## src/rtl/neb_uart_tx_if.sv

```systemverilog
// ---------------------------------------------------------------------------
// neb_uart_tx_if
// Byte handshake between a producer (the datapath) and the UART transmitter.
//
// Handshake: the producer drives in_data and raises in_valid; the transmitter
// raises in_ready when it can take a byte. A byte moves only on a rising clock
// edge where in_valid && in_ready are both high. in_data is sampled only on that
// edge. The producer may drop or change in_valid/in_data at any time while
// in_ready is low; nothing is queued.
//
// Signals:
//   in_data  [7:0]  byte to transmit            (producer -> transmitter)
//   in_valid        producer has a byte          (producer -> transmitter)
//   in_ready        transmitter can accept       (transmitter -> producer)
// ---------------------------------------------------------------------------
interface neb_uart_tx_if;
  logic [7:0] in_data;
  logic       in_valid;
  logic       in_ready;

  modport master (output in_data, output in_valid, input in_ready);
  modport slave  (input in_data, input in_valid, output in_ready);
endinterface

```

## src/rtl/neb_uart_tx.sv

```systemverilog
// ---------------------------------------------------------------------------
// neb_uart_tx
// UART transmitter: accepts one byte over a valid/ready handshake and sends it
// LSB first as start bit, 8 data bits, optional parity bit, 1 or 2 stop bits.
//
// Ports:
//   clk        system clock, all state changes on the rising edge
//   rst        synchronous reset, active-high
//   in_bus     slave side of neb_uart_tx_if (in_data, in_valid, in_ready)
//   tx         serial line, idle high, registered
//   busy       high while a frame is in progress, registered
//   done       one-cycle pulse in the cycle after the last stop cycle
//   state_dbg  current FSM state, for observation only
// ---------------------------------------------------------------------------
module neb_uart_tx #(
  parameter int CLKS_PER_BIT = 16,
  parameter int PARITY_EN    = 0,
  parameter int PARITY_ODD   = 0,
  parameter int STOP_BITS    = 1
) (
  input  logic               clk,
  input  logic               rst,
  neb_uart_tx_if.slave       in_bus,
  output logic               tx,
  output logic               busy,
  output logic               done,
  output logic [2:0]         state_dbg
);

  localparam logic [2:0] ST_IDLE   = 3'd0;
  localparam logic [2:0] ST_START  = 3'd1;
  localparam logic [2:0] ST_DATA   = 3'd2;
  localparam logic [2:0] ST_PARITY = 3'd3;
  localparam logic [2:0] ST_STOP   = 3'd4;

  localparam int            CW        = $clog2(CLKS_PER_BIT);
  localparam logic [CW-1:0] CYC_LAST  = CW'(CLKS_PER_BIT - 1);
  localparam logic [2:0]    STOP_LAST = 3'(STOP_BITS - 1);

  logic [2:0]    state;
  logic [CW-1:0] cyc;
  // Indexes data bits in DATA and counts stop bits in STOP.
  logic [2:0]    bit_idx;
  // Holds the accepted byte unchanged for the whole frame so parity can be
  // computed from it at the end of the data bits.
  logic [7:0]    data_q;
  logic          parity_bit;

  assign parity_bit      = (PARITY_ODD != 0) ? ~^data_q : ^data_q;
  assign in_bus.in_ready = (state == ST_IDLE) && !rst;
  assign state_dbg       = state;

  always_ff @(posedge clk) begin
    if (rst) begin
      state   <= ST_IDLE;
      tx      <= 1'b1;
      busy    <= 1'b0;
      done    <= 1'b0;
      cyc     <= '0;
      bit_idx <= '0;
      data_q  <= '0;
    end else begin
      done <= 1'b0;
      if (state == ST_IDLE) begin
        // in_ready is high whenever we are here out of reset.
        if (in_bus.in_valid) begin
          data_q  <= in_bus.in_data;
          state   <= ST_START;
          tx      <= 1'b0;
          busy    <= 1'b1;
          cyc     <= '0;
          bit_idx <= '0;
        end
      end else if (cyc != CYC_LAST) begin
        cyc <= cyc + 1'b1;
      end else begin
        // Bit boundary: the only place tx is allowed to change.
        cyc <= '0;
        case (state)
          ST_START: begin
            state   <= ST_DATA;
            tx      <= data_q[0];
            bit_idx <= '0;
          end
          ST_DATA: begin
            if (bit_idx == 3'd7) begin
              bit_idx <= '0;
              if (PARITY_EN != 0) begin
                state <= ST_PARITY;
                tx    <= parity_bit;
              end else begin
                state <= ST_STOP;
                tx    <= 1'b1;
              end
            end else begin
              bit_idx <= bit_idx + 3'd1;
              tx      <= data_q[bit_idx + 3'd1];
            end
          end
          ST_PARITY: begin
            state   <= ST_STOP;
            tx      <= 1'b1;
            bit_idx <= '0;
          end
          ST_STOP: begin
            if (bit_idx == STOP_LAST) begin
              state   <= ST_IDLE;
              busy    <= 1'b0;
              done    <= 1'b1;
              bit_idx <= '0;
            end else begin
              bit_idx <= bit_idx + 3'd1;
            end
          end
          default: begin
            state   <= ST_IDLE;
            tx      <= 1'b1;
            busy    <= 1'b0;
            bit_idx <= '0;
          end
        endcase
      end
    end
  end

endmodule

```

## src/flat_wrapper.sv

```systemverilog
// flat-port wrapper written by rule: the top's interface ports become plain ports
module neb_uart_tx_flat 
#(
  parameter int CLKS_PER_BIT = 16,
  parameter int PARITY_EN    = 0,
  parameter int PARITY_ODD   = 0,
  parameter int STOP_BITS    = 1
)
  (clk, rst, tx, busy, done, state_dbg, in_bus_in_data, in_bus_in_valid, in_bus_in_ready);
  neb_uart_tx_if in_bus_i ();
  input  logic clk;
  input  logic rst;
  output logic tx;
  output logic busy;
  output logic done;
  output logic [2:0] state_dbg;
  input wire logic [$bits(in_bus_i.in_data)-1:0] in_bus_in_data;
  input wire logic [$bits(in_bus_i.in_valid)-1:0] in_bus_in_valid;
  output wire logic [$bits(in_bus_i.in_ready)-1:0] in_bus_in_ready;
  assign in_bus_i.in_data = in_bus_in_data;
  assign in_bus_i.in_valid = in_bus_in_valid;
  assign in_bus_in_ready = in_bus_i.in_ready;
  neb_uart_tx #(.CLKS_PER_BIT(CLKS_PER_BIT), .PARITY_EN(PARITY_EN), .PARITY_ODD(PARITY_ODD), .STOP_BITS(STOP_BITS)) u_core (.clk(clk), .rst(rst), .in_bus(in_bus_i), .tx(tx), .busy(busy), .done(done), .state_dbg(state_dbg));
endmodule
```

## config.mk

```make
export PLATFORM = asap7
export DESIGN_NAME = neb_uart_tx_flat
export DESIGN_NICKNAME = d
export VERILOG_FILES = /design/src/rtl/neb_uart_tx_if.sv /design/src/rtl/neb_uart_tx.sv /design/src/flat_wrapper.sv
export SDC_FILE = /design/constraint.sdc
export NUM_CORES = 1
export LEC_CHECK = 0
export BUFFER_PORTS_ARGS = -buffer_cell BUFx4_ASAP7_75t_R
export CAP_MARGIN = 10
export CORE_AREA = 0.5 0.5 4.9 7.3
export CORNER = BC
export CTS_CLUSTER_SIZE = 28
export DETAILED_ROUTE_END_ITERATION = 6
export DIE_AREA = 0 0 5.4 7.8
export GPL_TIMING_DRIVEN = 0
export HOLD_SLACK_MARGIN = 15.0
export PLACE_DENSITY = 0.92
export SLEW_MARGIN = 25
export SYNTH_ARGS = -nofsm -noshare
export SYNTH_HDL_FRONTEND = slang
export SYNTH_SLANG_ARGS = --single-unit
```

## constraint.sdc

```tcl
# times in ps, capacitances in fF
create_clock -name clk -period 300 [get_ports clk]
set_clock_uncertainty 20 [all_clocks]
set_input_delay 30 -clock clk [delete_from_list [all_inputs] [get_ports clk]]
set_output_delay 30 -clock clk [all_outputs]
set_load 10 [all_outputs]
```

==> results.txt, run 1 <==
Initial core utilization - 0.577
Min-delay worst type - input port to flop
Internal power - 170 uW
Remaining Overflow, GRT - 0
DIE AREA - 42.1 um^2
Max Used Layer - M5
Pwr dens - 11,200 nW/um^2
Critical Path End Type - output pin
Pins Over Slew Limit - 0
Hold path cells - 5
DR DRC count - 0
CTS buffer count - 3
Routed M2 length - 100 um
GRT Overall Usage - 0.106
Number of global-route vias before repair - 1,330
Setup crit start - u_core.state_dbg[0]
Hold Fails Final Rpt - 0
Delay-heaviest family, CP - flip-flops
Worst Setup Path Type - flop to output pin
Worst rel slew slack - 0.862
I/O pins - 18
Synth unique cells - 29
Die W - 5.40 um
Vias per inst - 5.93
DRT antenna net count - 0
Startpoint types - flop
Critical path depth - 4
Worst-path maximum fanout - 9
Yosys warns - 1
ANT cells - 0
Routed vias - 1,335
Worst Path Required - 250 ps
CTS root buffer - BUFx2
Slew of the pin with the lowest slew margin - 44.3 ps
Post-Syn Nets - 144
CTS tree - done
WL final - 329 um
Final setup viols - 0
Hold_sp - in_bus_in_valid
First-pass GRT wire length - 546 um
DR WL M3 - 196 um
Reg power frac - 0.487
WP buf/inv - 2
Status - finished, final reports clean
Share of layout cells above drive strength 1 - 0.480
Commonest cells after routing, fill and taps aside - BUFx2 (29), DFFHQNx1 (21), BUFx4 (16)
Reg clk slew, reported paths - 27 ps
Tmin final - 214 ps
Final HPWL DP - 220 um
Gate Count Post-Synth - 133
Worst reg2reg path startpoint - u_core.state_dbg[1]
FF+latch count, synth - 21
Max VDD drop - 3280 uV
DR WL M4 - 17 um
RSZ-0062 raised after global routing - false
Mapped cell area - 16.8 um^2
Mean Syn Cell Area - 0.126 um^2
Final core occ - 0.748
Largest net degree at the start of global routing - 12
Die Y - 7.80 um
Nets - 187
Clk network pwr share - 0.209
Commonest non-fill, non-tap cell in the layout - BUFx2
WL/cell - 1.46 um
Clock sink total - 21
Final GP Congestion - 0.484
Port buffer count - 16
Slowest cell on the critical path - DFFHQNx1
Setup TNS - 0 ps
DR iter-0 viols - 19
Clock insertion delay at the later pin of the skew report - 35 ps
Register-to-Register Path Depth - 5
Crit path cell chain - BUFx6f, AND3x4, AND2x2, BUFx4
Core ar. - 29.2 um^2
TritonRoute pass-1 iters - 3
Pleak - 0.0140 uW
Fin crit share - 0.712
Comb pwr share - 0.305
Switching Power - 75.6 uW
Seq/Total Area, Yosys - 0.364
Site Rows - 25
Synth-to-layout area growth - 29.7%
Crit-path max cell delay - 43 ps
MaxCap Viol Count - 0
CTS Buffer Depth - 2
Max H-tree Level - 1
Switching share of power - 0.308
Critical Path AT - 164 ps
F_max - 4680 MHz
[layer usage]
metal,vias to the layer above,GRT usage
M7,-,0
M6,0,0
M5,0,0.0458
M4,13,0.0104
M3,63,0.261
M2,716,0.185
M1,543,-
[power by group through the flow]
| stage | sequential (uW) | combinational [uW] | clock (uW) |
|---|---|---|---|
| after floorplan | 123 | 54.1 | 0 |
| after global placement | 123 | 66.0 | 0 |
| after detailed placement | 123 | 66.8 | 0 |
| after CTS | 119 | 73.4 | 50.9 |
| after global routing | 120 | 76.6 | 53.8 |
| final | 119 | 74.7 | 51.1 |
[flip-flops by register name, summed over array words and instances, names as in the netlist]
name and count:
u_core.bit_idx 3, u_core.busy 1, u_core.cyc 4, u_core.data_q 8, u_core.done 1, u_core.state_dbg 3
u_core.tx 1
[worst paths after layout]
path / to / slack (ps)
min: u_core.cyc[2] / 22
max: in_bus_in_ready / 86
max reg2reg: u_core.state_dbg[1] / 109
min reg2reg: u_core.busy / 27
[Yosys cell counts, drive strengths merged]
cell	count	area share
AO21	9	0.047
NAND2	13	0.075
AO32	2	0.014
OA211	10	0.069
NOR3	1	0.0095
NAND3	1	0.0095
BUF	8	0.048
DFFHQN	21	0.36
OA21	7	0.042
OR2	6	0.036
AND5	1	0.0069
OR4	1	0.0061
NOR2	6	0.031
AND2	6	0.031
AOI21	5	0.035
AND3	7	0.043
AND4	3	0.018
OR3	7	0.036
OA33	1	0.0087
INV	15	0.039
OAI21	1	0.0069
AO31	1	0.014
AO221	1	0.0087
[cells by family after synthesis]
| kind of cell | after synthesis | share of synthesized area |
|---|---|---|
| simple gates | 52 | 0.304 |
| flops | 21 | 0.364 |
| buf+inv | 23 | 0.0867 |
| compound gates | 37 | 0.245 |
[final cells by class]
cell class	instances	area, um^2
buffer	8	0.802
clock buffer	4	0.292
fill	128	7.36
inverter	15	0.656
multi-input combinational	89	9.23
sequential	21	6.12
tap	50	1.46
timing repair buffer	38	3.24
[metrics by stage]
step                std cells  hold WS (ps)  total power, uW  worst slack, ps  cell area [um^2]
floorplan                 133          17.4              177              116              16.8
global placement          199          25.3              189             99.5              19.9
detailed placement        199          26.7              190             98.6              19.9
CTS                       225          21.9              244             88.0              21.8
global route              225          21.8              250             83.2              21.8
finish                    225          22.3              245             86.4              21.8
[timing repair]
item                      in CTS  in global routing
gates resized for setup        0                  0
hold endpoints to repair      15                  0
setup buffers                  0                  0
hold buffers                  22                  0
[worst reg2reg max path: cells and delay by family (launching register included)]
| kind | cells | stage delay [ps] |
|---|---|---|
| flip-flops | 1 | 48 |
| AO/OA/AOI/OAI | 2 | 42 |
| AND/OR/NAND/NOR | 2 | 53 |
| buffers and inverters | 1 | 24 |
Power figures use the tool's default switching activity.
==> inputs of run 2 (changes only) <==
CORE_AREA = 0.5 0.5 5.1 7.6   (was 0.5 0.5 4.9 7.3)
DIE_AREA = 0 0 5.6 8.1   (was 0 0 5.4 7.8)
PLACE_DENSITY = 0.86   (was 0.92)
clock period = 220 ps   (was 300 ps; I/O delays follow)
==> results.txt, run 2 (same netlist as run 1, synthesis figures left out) <==
CTS buffer count - 3 (unchanged)
F_max - 4890 MHz
Register area - 6.12 um^2 (unchanged)
CTS root buffer - BUFx2
Total chip power - 366 uW (+49%)
Commonest non-fill, non-tap cell in the layout - BUFx2
Setup Fix Bufs, Post-CTS - 0 (unchanged)
CTS tree - done
Site Rows - 26 (+4.0%)
Switching share of power - 0.288 (-0.0205)
Clk network pwr share - 0.261 (+0.052)
Nets - 195 (+4.3%)
Port buffer count - 16 (unchanged)
Final HPWL DP - 217 um (-1.4%)
DIE AREA - 45.4 um^2 (+7.7%)
Tmin final - 204 ps
Post-cts resize count - 0 (unchanged)
Clock sink total - 21 (unchanged)
CTS Buffer Depth - 2 (unchanged)
DRT antenna net count - 0 (unchanged)
Synth-to-layout area growth - 34.4%
DR DRC count - 0 (unchanged)
Worst-path maximum fanout - 10 (+1)
Multi-input gate area - 9.23 um^2 (unchanged)
Number of global-route vias before repair - 1,407 (+5.8%)
Initial core utilization - 0.528 (-0.0486)
DR iter-0 viols - 16 (-3)
Worst rel slew slack - 0.865 (+0.00304)
Max VDD drop - 5800 uV (+77%)
Worst Setup Path Type - flop to output pin
Share of layout cells above drive strength 1 - 0.503 (+0.0227)
WL/cell - 1.44 um (-1.3%)
WL final - 339 um (+3.0%)
Max FFs per register - 8 (unchanged)
Critical Path AT - 162 ps (about the same)
Vias per inst - 6.02 (+1.5%)
Startpoint types - flop
Largest net degree at the start of global routing - 13 (+1)
Commonest cells after routing, fill and taps aside - BUFx2 (36), DFFHQNx1 (21), BUFx4 (16)
Final Non-Filler Cells - 235 (+4.4%)
MaxCap Viol Count - 0 (unchanged)
Remaining Overflow, GRT - 0 (unchanged)
Setup TNS - 0 ps (unchanged)
RSZ-0062 raised after global routing - false
Reg clk slew, reported paths - 26 ps (about the same)
Largest regs - u_core.data_q (8), u_core.cyc (4)
GRT Overall Usage - 0.100 (-0.00593)
Critical Path End Type - output pin
First-pass GRT wire length - 568 um (+4.0%)
Reg power frac - 0.445 (-0.042)
Largest Register - u_core.data_q
Slowest cell on the critical path - DFFHQNx1
Comb pwr share - 0.294 (-0.011)
Die W - 5.60 um (+3.7%)
Status - finished, final reports clean
Pwr dens - 16,200 nW/um^2 (+44%)
Hold Fails Final Rpt - 0 (unchanged)
Max H-tree Level - 1 (unchanged)
Switching Power - 105 uW (+39%)
Number of placed instances, taps included - 201 (+1.0%)
Delay-heaviest family, CP - flip-flops
Internal power - 261 uW (+54%)
WP buf/inv - 2 (unchanged)
Die Y - 8.10 um (+3.8%)
Final-layout fill cell count - 141 (+10%)
Pleak - 0.0146 uW (+4.1%)
Pins Over Slew Limit - 0 (unchanged)
Clock insertion delay at the later pin of the skew report - 35 ps (about the same)
Final GP Congestion - 0.505 (+4.3%)
Slew of the pin with the lowest slew margin - 43.3 ps (-0.973 ps)
Min-delay worst type - input port to flop
Fin crit share - 0.929
Core ar. - 31.8 um^2 (+9.2%)
I/O pins - 18 (unchanged)
Routed vias - 1,415 (+6.0%)
Worst Path Required - 178 ps (-72 ps)
TritonRoute pass-1 iters - 4 (+1)
ANT cells - 0 (unchanged)
Final core occ - 0.710 (-0.0378)
Final setup viols - 0 (unchanged)
Crit path cell chain - BUFx6f, AND3x4, AND2x2, BUFx4
Crit-path max cell delay - 43 ps (about the same)
Hold_buf cts - 30 (+36%)
-- run 2: changes by cell type in the layout (fill, tap and decap cells not counted), sizes merged --
cell,delta
BUF,+8
-- run 2: worst reg2reg max path: cells and delay by family, from the launching register on --
kind | cells | stage delay, ps
flops | 1 | 43
simple gates | 3 | 52
buf+inv | 3 | 57
compound gates | 1 | 20
-- run 2: layout make-up --
| class | count | share of cell area |
|---|---|---|
| Buffer | 8 | 0.0355 |
| Clock buffer | 4 | 0.0200 |
| Inverter | 15 | 0.0290 |
| Multi-Input combinational cell | 89 | 0.408 |
| Sequential cell | 21 | 0.271 |
| Tap cell | 52 | 0.0671 |
| Timing Repair Buffer | 46 | 0.169 |
-- run 2: layer usage --
layer  track usage  wire length, um
M7               0                0
M6               0                0
M5          0.0269                8
M4          0.0202               27
M3           0.235              200
M2           0.193              102
-- run 2: through the flow --
stage,area (um^2),setup slack [ps],hold WS [ps]
4_1_cts,22.6,16.4,15.3
2_1_floorplan,16.8,36.3,9.41
5_1_grt,22.6,11.4,15.1
3_5_place_dp,20.0,27.4,20.8
3_3_place_gp,20.0,29.6,20.8
6_report,22.6,15.7,15.6
-- run 2: power by group through the flow --
stage / registers, uW / clock network (uW) / logic, uW
floorplan: 167 / 0 / 73.8
global placement: 168 / 0 / 90.0
detailed placement: 168 / 0 / 91.0
CTS: 163 / 96.2 / 106
global route: 163 / 100 / 111
finish: 163 / 95.6 / 108
-- run 2: path summary, 6_finish.rpt --
path / start / slack [ps] / cells after the start / endpoint
worst min-delay path: in_bus_in_valid / 16 / 5 / u_core.cyc[2]
worst max-delay path: u_core.state_dbg[2] / 16 / 4 / in_bus_in_ready
worst max register to register: u_core.state_dbg[2] / 22 / 7 / u_core.data_q[5]
worst min register to register: u_core.busy / 27 / 2 / u_core.busy
==> inputs of run 3 (changes only) <==
CORE_AREA = 0.5 0.5 5.3 7.9   (was 0.5 0.5 5.1 7.6)
DIE_AREA = 0 0 5.8 8.4   (was 0 0 5.6 8.1)
PLACE_DENSITY = 0.83   (was 0.86)
clock period = 160 ps   (was 220 ps; I/O delays follow)
==> results.txt, run 3 (same netlist as run 1, synthesis figures left out) <==
Crit-path max cell delay - 43 ps (about the same)
DRT antenna net count - 0 (unchanged)
Startpoint types - flop
Site Rows - 27 (+3.8%)
Placed Area - 20.3 um^2 (+1.5%)
Final-layout fill cell count - 144 (+2.1%)
I/O pins - 18 (unchanged)
Total chip power - 551 uW (+51%)
CTS buffer count - 3 (unchanged)
Violated checks - setup timing
Routed M2 length - 144 um (+41%)
Die W - 5.80 um (+3.6%)
Final GP Congestion - 0.499 (-1.1%)
Vias per inst - 6.35 (+5.4%)
F_max - 5270 MHz
Worst hold margin - 18.6 ps (+2.96 ps)
Status - complete, but fails checks
Worst rel slew slack - 0.867 (+0.00256)
Final HPWL DP - 232 um (+6.9%)
Largest regs - u_core.data_q (8), u_core.cyc (4)
Clock sink total - 21 (unchanged)
MaxCap Viol Count - 0 (unchanged)
Final WS setup - -29.6 ps (-45.3 ps)
Reg clk slew, reported paths - 31 ps (+5 ps)
CTS tree - done
Worst Path Required - 177 ps (about the same)
Slowest cell on the critical path - DFFHQNx1
Max VDD drop - 6950 uV (+20%)
Die Y - 8.40 um (+3.7%)
Worst Setup Path Type - flop to flop
WL final - 476 um (+40%)
First-pass GRT wire length - 678 um (+19%)
Final setup viols - 24 (+24)
Hold Fails Final Rpt - 0 (unchanged)
Max H-tree Level - 1 (unchanged)
Reg2Reg Setup Slack - -30 ps (-52 ps)
Pleak - 0.0189 uW (+30%)
Tmin final - 190 ps
Core ar. - 34.6 um^2 (+8.8%)
Worst setup path endpoint - u_core.tx
Fin crit share - 1.19
Critical Path End Type - flop
Commonest non-fill, non-tap cell in the layout - BUFx2
Routed vias - 1,625 (+15%)
Critical Path AT - 207 ps (+45 ps)
ANT cells - 0 (unchanged)
RSZ-0062 raised after global routing - true
CTS root buffer - BUFx2
Commonest cells after routing, fill and taps aside - BUFx2 (37), DFFHQNx1 (20), BUFx6f (14)
Pins Over Slew Limit - 0 (unchanged)
WL/cell - 1.86 um (+29%)
Min-delay worst type - input port to flop
Number of global-route vias before repair - 1,452 (+3.2%)
DR WL M4 - 43 um (+59%)
Crit path cell chain - BUFx6f, BUFx12f, NAND2x2, OR2x6, OR3x1, OA33x2, AO221x1
GRT Overall Usage - 0.115 (+0.0145)
Pwr dens - 21,200 nW/um^2 (+31%)
Port buffer count - 16 (unchanged)
Max Used Layer - M5
DR DRC count - 0 (unchanged)
DIE AREA - 48.7 um^2 (+7.4%)
Reg-to-Reg End - u_core.tx
DR WL M3 - 278 um (+39%)
Synth-to-layout area growth - 54.3%
DR iter-0 viols - 29 (+13)
Max FFs per register - 8 (unchanged)
Share of layout cells above drive strength 1 - 0.604 (+0.101)
Worst-path maximum fanout - 4 (-6)
CTS Buffer Depth - 2 (unchanged)
Remaining Overflow, GRT - 0 (unchanged)
Setup crit start - u_core.state_dbg[2]
Slew of the pin with the lowest slew margin - 42.5 ps (-0.821 ps)
Nets - 214 (+9.7%)
Register-to-Register Path Depth - 7 (unchanged)
Hold_sp - in_bus_in_data[2]
Initial core utilization - 0.485 (-0.0427)
Clock insertion delay at the later pin of the skew report - 38 ps (+2 ps)
Worst reg2reg path startpoint - u_core.state_dbg[2]
TritonRoute pass-1 iters - 2 (-2)
Final instance area - 25.9 um^2 (+15%)
Largest Register - u_core.data_q
Largest net degree at the start of global routing - 13 (unchanged)
## run 3: cell types whose count changed in the layout (fill, tap and decap cells not counted), moves of 2 or more
cell,change
INVx1,-3
BUFx6f,+12
BUFx12f,+2
BUFx4,-4
INVx3,+3
NAND2x1,-4
BUFx3,+9
NAND2x2,+4
## run 3: layout make-up
class | count | area, um^2 | share of cell area
multi-input cells | 89 | 9.80 | 0.378
repair buffers | 65 | 6.33 | 0.244
flip-flops and latches | 21 | 6.14 | 0.237
well taps | 54 | 1.57 | 0.0607
plain buffers | 8 | 0.904 | 0.0349
inverters | 15 | 0.744 | 0.0287
clock buffers | 4 | 0.452 | 0.0174
## run 3: how the worst min path moves through the flow
stage                          endpoint  slack (ps)  cells past startpoint
finish                 u_core.data_q[2]          19                      5
global route           u_core.data_q[6]          18                      5
CTS                    u_core.data_q[4]          18                      5
detailed placement  u_core.state_dbg[2]          15                      2
global placement            u_core.busy          15                      2
floorplan                 u_core.cyc[0]           3                      2
## run 3: repair_timing
action | CTS | global route
setup endpoints to repair | 22 | 24
hold buffers | 32 | 0
setup buffers | 12 | 4
gates resized for setup | 30 | 5
endpoints found under the hold margin | 18 | 0
gates cloned | 1 | 0
pin swaps | 12 | 9
## run 3: per-stage QoR
stage | utilization | std cells | TNS (ps) | setup WS, ps
4_1_cts | 0.729 | 252 | -241 | -24.4
3_3_place_gp | 0.585 | 203 | -318 | -28.7
6_report | 0.749 | 256 | -369 | -29.6
5_1_grt | 0.749 | 256 | -477 | -34.1
2_1_floorplan | - | 133 | -186 | -21.1
3_5_place_dp | 0.585 | 203 | -321 | -29.8
## run 3: metal layers
| metal | up-vias | track usage |
|---|---|---|
| M2 | 893 | 0.213 |
| M4 | 16 | 0.0172 |
| M1 | 595 | - |
| M3 | 121 | 0.278 |
| M5 | 0 | 0.0375 |
| M7 | - | 0 |
| M6 | 0 | 0 |
## run 3: critical path: cells and delay by family, from the launching register on
kind	cells	cell delay, ps
AOI/OAI and AO/OA	2	51
buffers and inverters	2	29
and+or+nand+nor	3	46
DFF	1	43
## run 3: where the power goes
group,total (uW),switching (uW),internal [uW]
sequential,225,10.6,215
combinational,190,86.6,104
clock,136,67.5,68.0
total,551,165,386
